## src/rtl/load_store_unit.sv

```systemverilog
// load_store_unit: word-only memory front end with sub-word RMW stores and extended, registered loads
module load_store_unit #(
  parameter int DATA_WIDTH = 32
) (
  input  logic                  clk,
  input  logic                  rst_n,
  input  logic                  MemRead_i,
  input  logic                  MemWrite_i,
  input  logic [2:0]            funct3_i,
  input  logic [DATA_WIDTH-1:0] addr_i,
  input  logic [DATA_WIDTH-1:0] store_data_i,
  output logic [DATA_WIDTH-1:0] mem_addr_o,
  output logic [DATA_WIDTH-1:0] mem_wr_data_o,
  output logic                  mem_MemWrite_o,
  output logic                  mem_MemRead_o,
  input  logic [DATA_WIDTH-1:0] mem_rd_data_i,
  output logic                  stall_o,
  output logic [DATA_WIDTH-1:0] load_data_o,
  output logic                  load_valid_o,
  output logic                  misaligned_o
);
  typedef enum logic {IDLE, RMW_WR} state_t;
  state_t state, state_nx;
  logic [DATA_WIDTH-1:0] rmw_addr, rmw_data, rmw_addr_nx, rmw_data_nx, merged, lane, ext;
  logic is_store, is_load, illegal, misal, bad, sub_store, load_ok;
  // classify the request: a store wins over a load, illegal or misaligned accesses are suppressed
  always_comb begin
    is_store  = MemWrite_i;
    is_load   = MemRead_i & ~MemWrite_i;
    illegal   = (funct3_i == 3'b011) | (funct3_i[2:1] == 2'b11) | (is_store & funct3_i[2]);
    misal     = ((funct3_i[1:0] == 2'b01) & addr_i[0]) | ((funct3_i[1:0] == 2'b10) & (addr_i[1:0] != 2'b00));
    bad       = (is_store | is_load) & (illegal | misal);
    sub_store = is_store & ~bad & (funct3_i[1:0] != 2'b10);
    load_ok   = (state == IDLE) & is_load & ~bad;
  end
  // merge the sub-word store into the word read back this cycle
  always_comb begin
    merged = mem_rd_data_i;
    if (funct3_i[0]) merged[{addr_i[1], 4'b0000} +: 16] = store_data_i[15:0];
    else merged[{addr_i[1:0], 3'b000} +: 8] = store_data_i[7:0];
  end
  // select the addressed lane and extend it to a full word
  always_comb begin
    lane = mem_rd_data_i >> {addr_i[1:0], 3'b000};
    ext  = (funct3_i[1:0] == 2'b00) ? {{24{~funct3_i[2] & lane[7]}}, lane[7:0]} :
           (funct3_i[1:0] == 2'b01) ? {{16{~funct3_i[2] & lane[15]}}, lane[15:0]} : lane;
  end
  // next-state and memory-side strobes
  always_comb begin
    state_nx       = state;
    rmw_addr_nx    = rmw_addr;
    rmw_data_nx    = rmw_data;
    mem_addr_o     = addr_i;
    mem_wr_data_o  = store_data_i;
    mem_MemWrite_o = 1'b0;
    mem_MemRead_o  = 1'b0;
    stall_o        = 1'b0;
    if (state == RMW_WR) begin
      mem_addr_o     = rmw_addr;
      mem_wr_data_o  = rmw_data;
      mem_MemWrite_o = 1'b1;
      state_nx       = IDLE;
    end else if (sub_store) begin
      mem_MemRead_o = 1'b1;
      stall_o       = 1'b1;
      rmw_addr_nx   = {addr_i[DATA_WIDTH-1:2], 2'b00};
      rmw_data_nx   = merged;
      state_nx      = RMW_WR;
    end else if (~bad) begin
      mem_MemWrite_o = is_store;
      mem_MemRead_o  = is_load;
    end
  end
  // state and captured read-modify-write word
  always_ff @(posedge clk or negedge rst_n) begin
    if (!rst_n) begin
      state    <= IDLE;
      rmw_addr <= '0;
      rmw_data <= '0;
    end else begin
      state    <= state_nx;
      rmw_addr <= rmw_addr_nx;
      rmw_data <= rmw_data_nx;
    end
  end
  // registered load result and one-cycle status pulses toward WB
  always_ff @(posedge clk or negedge rst_n) begin
    if (!rst_n) begin
      load_data_o  <= '0;
      load_valid_o <= 1'b0;
      misaligned_o <= 1'b0;
    end else begin
      load_valid_o <= load_ok;
      misaligned_o <= (state == IDLE) & bad;
      if (load_ok) load_data_o <= ext;
    end
  end
endmodule
```

## config.mk

```make
export PLATFORM = ihp-sg13g2
export DESIGN_NAME = load_store_unit
export DESIGN_NICKNAME = d
export VERILOG_FILES = /design/src/rtl/load_store_unit.sv
export SDC_FILE = /design/constraint.sdc
export NUM_CORES = 1
export LEC_CHECK = 0
export BUFFER_PORTS_ARGS = -buffer_cell sg13g2_buf_1
export CAP_MARGIN = 20
export CORE_MARGIN = 35
export CORE_UTILIZATION = 30
export CTS_CLUSTER_DIAMETER = 120
export CTS_CLUSTER_SIZE = 6
export DETAILED_ROUTE_END_ITERATION = 10
export GPL_TIMING_DRIVEN = 0
export HOLD_SLACK_MARGIN = 0.03
export PLACE_DENSITY_LB_ADDON = 0.12
export SYNTH_ARGS = -nofsm -noshare
export SYNTH_HDL_FRONTEND = slang
export SYNTH_SLANG_ARGS = --single-unit
export TNS_END_PERCENT = 50
```

## constraint.sdc

```tcl
create_clock -name clk -period 2.5 [get_ports clk]
set_clock_uncertainty 0.2 [all_clocks]
set_input_delay 0.5 -clock clk [delete_from_list [all_inputs] [get_ports clk]]
set_output_delay 0.5 -clock clk [all_outputs]
set_load 0.005 [all_outputs]
```

==> results of run 1 <==
[cells in the final DEF, fill, tap and decap left out, types with 4 or more instances in the layout]
| cell type | count |
|---|---|
| a22oi_1 | 79 |
| buf_16 | 18 |
| buf_1 | 248 |
| or2_1 | 7 |
| and2_1 | 10 |
| buf_2 | 27 |
| inv_1 | 42 |
| buf_4 | 11 |
| dfrbpq_1 | 97 |
| nor2b_1 | 4 |
| a21oi_1 | 9 |
| buf_8 | 15 |
| nor2_1 | 5 |
| nand2_1 | 9 |
| o21ai_1 | 26 |
| mux2_1 | 165 |
[worst max-delay path by stage]
stage                     slack (ps)        endpoint        start
after floorplan                  680  mem_MemWrite_o    addr_i[1]
after global placement          -910    rmw_addr[12]        rst_n
after detailed placement        -150   mem_MemRead_o  funct3_i[1]
after CTS                         10   mem_MemRead_o  funct3_i[1]
after global routing              50  mem_MemWrite_o    addr_i[1]
final                            130  mem_MemWrite_o    addr_i[1]
[registers in the layout, indices dropped and copies added, names as in the netlist]
signal        cells
state             1
misaligned_o      1
rmw_addr         30
load_valid_o      1
load_data_o      32
rmw_data         32
[final cells by class]
| type | count | area, um^2 |
|---|---|---|
| Buffer | 50 | 784 |
| Clock buffer | 17 | 749 |
| Clock inverter | 15 | 81.6 |
| Fill cell | 2126 | 20700 |
| Inverter | 29 | 165 |
| Multi-Input combinational cell | 328 | 4660 |
| Sequential cell | 97 | 4750 |
| Timing Repair Buffer | 252 | 1840 |
[through the flow]
step / TNS (ps) / std cells / instance area, um^2 / util, %
final: 0 / 788 / 13000 / 38.7
after global routing: 0 / 788 / 13000 / 38.7
after CTS: 0 / 788 / 13000 / 38.7
after detailed placement: -237 / 756 / 12200 / 36.2
after global placement: -84160 / 702 / 11800 / 35.0
after floorplan: 0 / 504 / 10400 / -
[logic make-up after synthesis]
kind of cell    count (synthesis)  synth area share, %
simple gates                   46                 4.10
buf+inv                        79                 9.16
compound gates                116                 11.6
flops                          97                 45.9
mux                           166                 29.3
[critical path: stages]
cell	delay, ps
buf_8	70
buf_8	70
buf_2	110
nor2b_1	70
buf_4	100
buf_2	120
and2_1	110
buf_4	90
buf_2	140
nand3_1	110
nand2_1	60
buf_1	100
[metal layers]
metal | wire (um) | vias up | track usage (%)
Metal1 | - | 2488 | -
Metal5 | 0 | - | 0
Metal3 | 15300 | 144 | 10.9
Metal2 | 17500 | 2364 | 16.7
Metal4 | 1080 | 0 | 0.00652
[repair_timing]
action                                  CTS  global route
hold endpoints to repair                  0             0
cloned                                    0             0
setup buffers                             0             0
endpoints found under the setup margin    2            29
gates resized for setup                   3             4
[power groups by stage]
stage,logic [uW],clock network (uW),registers [uW]
after floorplan,425,0,2670
after global placement,745,0,2710
after detailed placement,773,0,2700
after CTS,779,1510,2690
after global routing,843,1570,2720
final,759,1480,2680
==> metrics.md, run 1 <==
| Metric | Value |
|---|---|
| Synth cell count leaders | 165 x mux2_1, 97 x dfrbpq_1, 79 x a22oi_1 |
| Total Routing Usage GR | 6.74% |
| Cell taking the most area after synthesis | dfrbpq_1 |
| Min Tclk post-route | 2370 ps |
| Post-DP HPWL | 28800 um |
| Final Hold Vio Count | 0 |
| Arrival time of the worst setup path | 1670 ps |
| Mapped cell area | 0.0104 mm^2 |
| Initial antenna violation count | 0 |
| Hold EP | load_data_o[9] |
| DR vias | 4996 |
| Final WL | 33800 um |
| Antenna viol nets, final | 0 |
| H-tree Lvls | 4 |
| Yosys Warn Count | 1 |
| Hold crit path type | register to register |
| Initial Util | 30.7% |
| # rows | 48 |
| Share of cells above drive strength 1 | 9.90% |
| Data required, critical path | 1800 ps |
| Clk Latency, worst-skew pair | 300 ps |
| Min Hold Slack | 95.3 ps |
| Crit path launch type | input port |
| ANT cells | 0 |
| Netlist cell types | 29 |
| Die width | 256 um |
| Worst-path maximum fanout | 8 |
| Slew headroom | 88.7% |
| Register area share after synthesis | 45.9% |
| Clock Path Buffers | 2 |
| GRT overflow | 0 |
| Clock power frac | 30.1% |
| Final Power | 4920 uW |
| Reg2reg start | state |
| CTS tree | built |
| Failing checks | max-fanout violations |
| Status | complete, but fails checks |
| Vias in the first global route | 5342 |
| Clk root buf | buf_8 |
| Top Ports | 204 |
| Die height | 256 um |
| Top cells by area, synth | dfrbpq_1 46%, mux2_1 29%, a22oi_1 8.3% |
| NetSw | 980 uW |
| Synth-to-Final Area Change | 25.8% |
| Global-route wire length before repair | 47100 um |
| R2R Setup Slk | 840 ps |
| Pre-antenna DRT Iters | 4 |
| Tap Count | 0 |
| Synth Flop Type | dfrbpq_1 |
| Pwr/cell area | 378 mW/mm^2 |
| # nets final | 878 |
| Most frequent cell after synthesis | mux2_1 |
| Hold path depth | 2 |
| Cts hold-fix bufs | 0 |
| Sequential Power Share | 54.5% |
| Peak Freq | 422 MHz |
| Cells after Synth | 504 |
| Max IR drop VDD | 6.10 mV |
| CP endpoint kind | output pin |
| Dpl ws | -148 ps |
| Flops & latches, synth | 97 |
| PnR worst setup slack | 129 ps |
| Clock Sinks | 97 |
| Routability cong. | 0.571 |
| CTS clk-pin slew, worst paths | 30 ps |
| Worst Hold Launch | load_data_o[9] |
| Residual DRC | 0 |
| Area share of the largest cell type after synthesis | 45.9% |
| Max-fanout violation count | 1 |
| Core ar. | 0.0337 mm^2 |
| Largest net degree at the start of global routing | 17 |
| Total CTS buffers | 17 |
| Sw frac | 19.9% |
| RSZ-0062 raised after global routing | false |
| Comb power frac | 15.4% |
| Mean Syn Cell Area | 20.6 um^2 |
| Port buffer count | 198 |
| Worst slew pin tran | 284 ps |
| Setup Crit Path Kind | input port to output pin |
| Number of max-cap violations | 0 |
| Setup violators final | 0 |
| Drt via density | 6.34 |
| 1st-iter DRT viols | 344 |
| Leakage Power | 1.37 uW |
| Net Count, Synth | 607 |
| Routed length per instance | 42.9 um |
| R2R cell count | 8 |
| Pint | 3940 uW |
| Die area | 0.0655 mm^2 |
| Final slew viol count | 0 |
| Crit share post-route | 94.8% |
| Worst R2R End | rmw_data[9] |
Power figures use the tool's default switching activity.
==> run 2, diff against run 1 <==
--- a/config.mk
+++ b/config.mk
@@ -14,6 +14,7 @@
 export DETAILED_ROUTE_END_ITERATION = 10
 export GPL_TIMING_DRIVEN = 0
 export HOLD_SLACK_MARGIN = 0.03
+export MAX_ROUTING_LAYER = Metal4
 export PLACE_DENSITY_LB_ADDON = 0.12
 export SYNTH_ARGS = -nofsm -noshare
 export SYNTH_HDL_FRONTEND = slang
==> run 2 against run 1 <==
  * The flow still finishes with violations (max-fanout violations)
  * Critical path depth is the same
  * Cell count unchanged
  * Wire length is essentially flat
  * Utilization unchanged
  * Die area unchanged
  * Hold slack barely moved
  * Count of clock-buffer cells in the layout unchanged
  * Non-clock buffer count stayed put
  * Sequential cell count unchanged
==> metrics.md, run 2 (synthesis results as in run 1) <==
| Metric | Value |
|---|---|
| Status | complete, but fails checks |
| Failing checks | max-fanout violations |
| Commonest non-fill, non-tap cells in the layout | 248 x buf_1, 165 x mux2_1, 97 x dfrbpq_1 |
| Tap Count | 0 (unchanged) |
| Largest net degree at the start of global routing | 17 (unchanged) |
| Clk Latency, worst-skew pair | 300 ps (about the same) |
| # nets final | 878 (unchanged) |
| Min Tclk post-route | 2360 ps (-7.88 ps) |
| CTS tree | built |
| Clock power frac | 30.0% (about the same) |
| Cts hold-fix bufs | 0 (unchanged) |
| Hold crit path type | register to register |
| Largest registers | load_data_o (32), rmw_data (32), rmw_addr (30) |
| NetSw | 974 uW (-0.62%) |
| Worst-path maximum fanout | 8 (unchanged) |
| Comb power frac | 15.4% (about the same) |
| Crit share post-route | 94.5% (-0.32 points) |
| 1st-iter DRT viols | 362 (+5.2%) |
| Routability cong. | 0.715 (+25%) |
| Vias in the first global route | 5373 (+0.58%) |
| Share of cells above drive strength 1 | 9.90% (unchanged) |
| CP endpoint kind | output pin |
| Initial Util | 30.7% (unchanged) |
| Initial antenna violation count | 0 (unchanged) |
| Placed Cells | 756 (unchanged) |
| Setup violators final | 0 (unchanged) |
| Clk root buf | buf_8 |
| GRT overflow | 0 (unchanged) |
| Global-route wire length before repair | 47200 um (+0.11%) |
| Synth-to-Final Area Change | 25.8% (unchanged) |
| Die area | 0.0655 mm^2 (unchanged) |
| Arrival time of the worst setup path | 1660 ps (about the same) |
| Crit path launch type | input port |
| H-tree Lvls | 4 (unchanged) |
| Total Routing Usage GR | 9.30% (+2.6 points) |
| Max IR drop VDD | 6.05 mV (-0.90%) |
| Top Ports | 204 (unchanged) |
| Pint | 3940 uW (about the same) |
| Final cell count without fillers | 788 (unchanged) |
| Slew headroom | 89.1% (+0.45 points) |
| Die width | 256 um (unchanged) |
| Pre-antenna DRT Iters | 5 (+1) |
| Setup Crit Path Kind | input port to output pin |
| Final Hold Vio Count | 0 (unchanged) |
| Core ar. | 0.0337 mm^2 (unchanged) |
| Pwr/cell area | 377 mW/mm^2 (-0.13%) |
| Sequential Power Share | 54.5% (about the same) |
| Post-DP HPWL | 28800 um (unchanged) |
| ANT cells | 0 (unchanged) |
| Number of max-cap violations | 0 (unchanged) |
| Total CTS buffers | 17 (unchanged) |
| Sw frac | 19.8% (-0.098 points) |
| DR vias | 5016 (+0.40%) |
| Data required, critical path | 1800 ps (about the same) |
| Peak Freq | 423 MHz (+0.33%) |
| Final slew viol count | 0 (unchanged) |
| Final WL | 33800 um (about the same) |
| Worst slew pin tran | 273 ps (-11.2 ps) |
| Residual DRC | 0 (unchanged) |
| Max-fanout violation count | 1 (unchanged) |
| Leakage Power | 1.37 uW (unchanged) |
| # rows | 48 (unchanged) |
| Clock Sinks | 97 (unchanged) |
| Drt via density | 6.37 (+0.40%) |
| Port buffer count | 198 (unchanged) |
| Die height | 256 um (unchanged) |
| Routed length per instance | 43.0 um (about the same) |
| Clock Path Buffers | 2 (unchanged) |
| Min Hold Slack | 94.8 ps (-0.417 ps) |
| Antenna viol nets, final | 0 (unchanged) |
| Most common cell after layout, fill and taps aside | buf_1 |
| CTS clk-pin slew, worst paths | 30 ps (about the same) |
| RSZ-0062 raised after global routing | false |
## run 2: cell counts in the layout (fill, tap and decap cells not counted)
No cell type changed its count.
## run 2: per-layer routing
| metal | routed length [um] | share of wire, % | global-route usage [%] | up-vias |
|---|---|---|---|---|
| Metal2 | 17700 | 52 | 16.6 | 2377 |
| Metal3 | 15200 | 45 | 10.9 | 148 |
| Metal1 | - | - | - | 2491 |
| Metal4 | 939 | 2.8 | 0.0587 | 0 |
| Metal5 | 0 | 0 | - | - |
## run 2: final cells by class
type	instances	area (um^2)
inverters	29	165
flip-flops and latches	97	4750
plain buffers	50	784
clock inverters	15	81.6
clock buffers	17	749
fillers	2126	20700
repair buffers	252	1840
multi-input cells	328	4660
## run 2: critical path, cell delays in order
cell	delay, ps
buf_8	70
buf_8	70
buf_2	110
nor2b_1	80
buf_4	100
buf_2	120
and2_1	110
buf_4	90
buf_2	140
nand3_1	110
nand2_1	60
buf_1	110
## run 2: power by group through the flow
stage / clock, uW / combinational (uW) / sequential (uW)
5_1_grt: 1570 / 843 / 2720
3_5_place_dp: 0 / 773 / 2700
2_1_floorplan: 0 / 425 / 2670
4_1_cts: 1510 / 779 / 2690
3_3_place_gp: 0 / 745 / 2710
6_report: 1480 / 760 / 2680
## run 2: worst paths after layout
check / from / to / slack, ps / cells after the start
min: load_data_o[9] / load_data_o[9] / 90 / 2
max in group asynchronous: rst_n / load_data_o[13] / 960 / 5
min reg2reg: load_data_o[9] / load_data_o[9] / 90 / 2
max reg2reg: state / rmw_data[3] / 850 / 8
max: addr_i[1] / mem_MemWrite_o / 140 / 12
min in group asynchronous: rst_n / rmw_data[6] / 580 / 3
## run 2: what timing repair did
action / CTS / global route
resized for setup: 3 / 4
setup endpoints to repair: 2 / 27
setup buffers: 0 / 0
pin swaps: 0 / 0
## run 2: stage by stage
stage | total power [uW] | worst slack, ps | utilization, % | area, um^2 | TNS (ps)
6_report | 4920 | 137 | 38.7 | 13000 | 0
5_1_grt | 5130 | 47.7 | 38.7 | 13000 | 0
4_1_cts | 4980 | 14.9 | 38.7 | 13000 | 0
3_5_place_dp | 3480 | -148 | 36.2 | 12200 | -237
3_3_place_gp | 3460 | -910 | 35.0 | 11800 | -84160
2_1_floorplan | 3090 | 676 | - | 10400 | 0
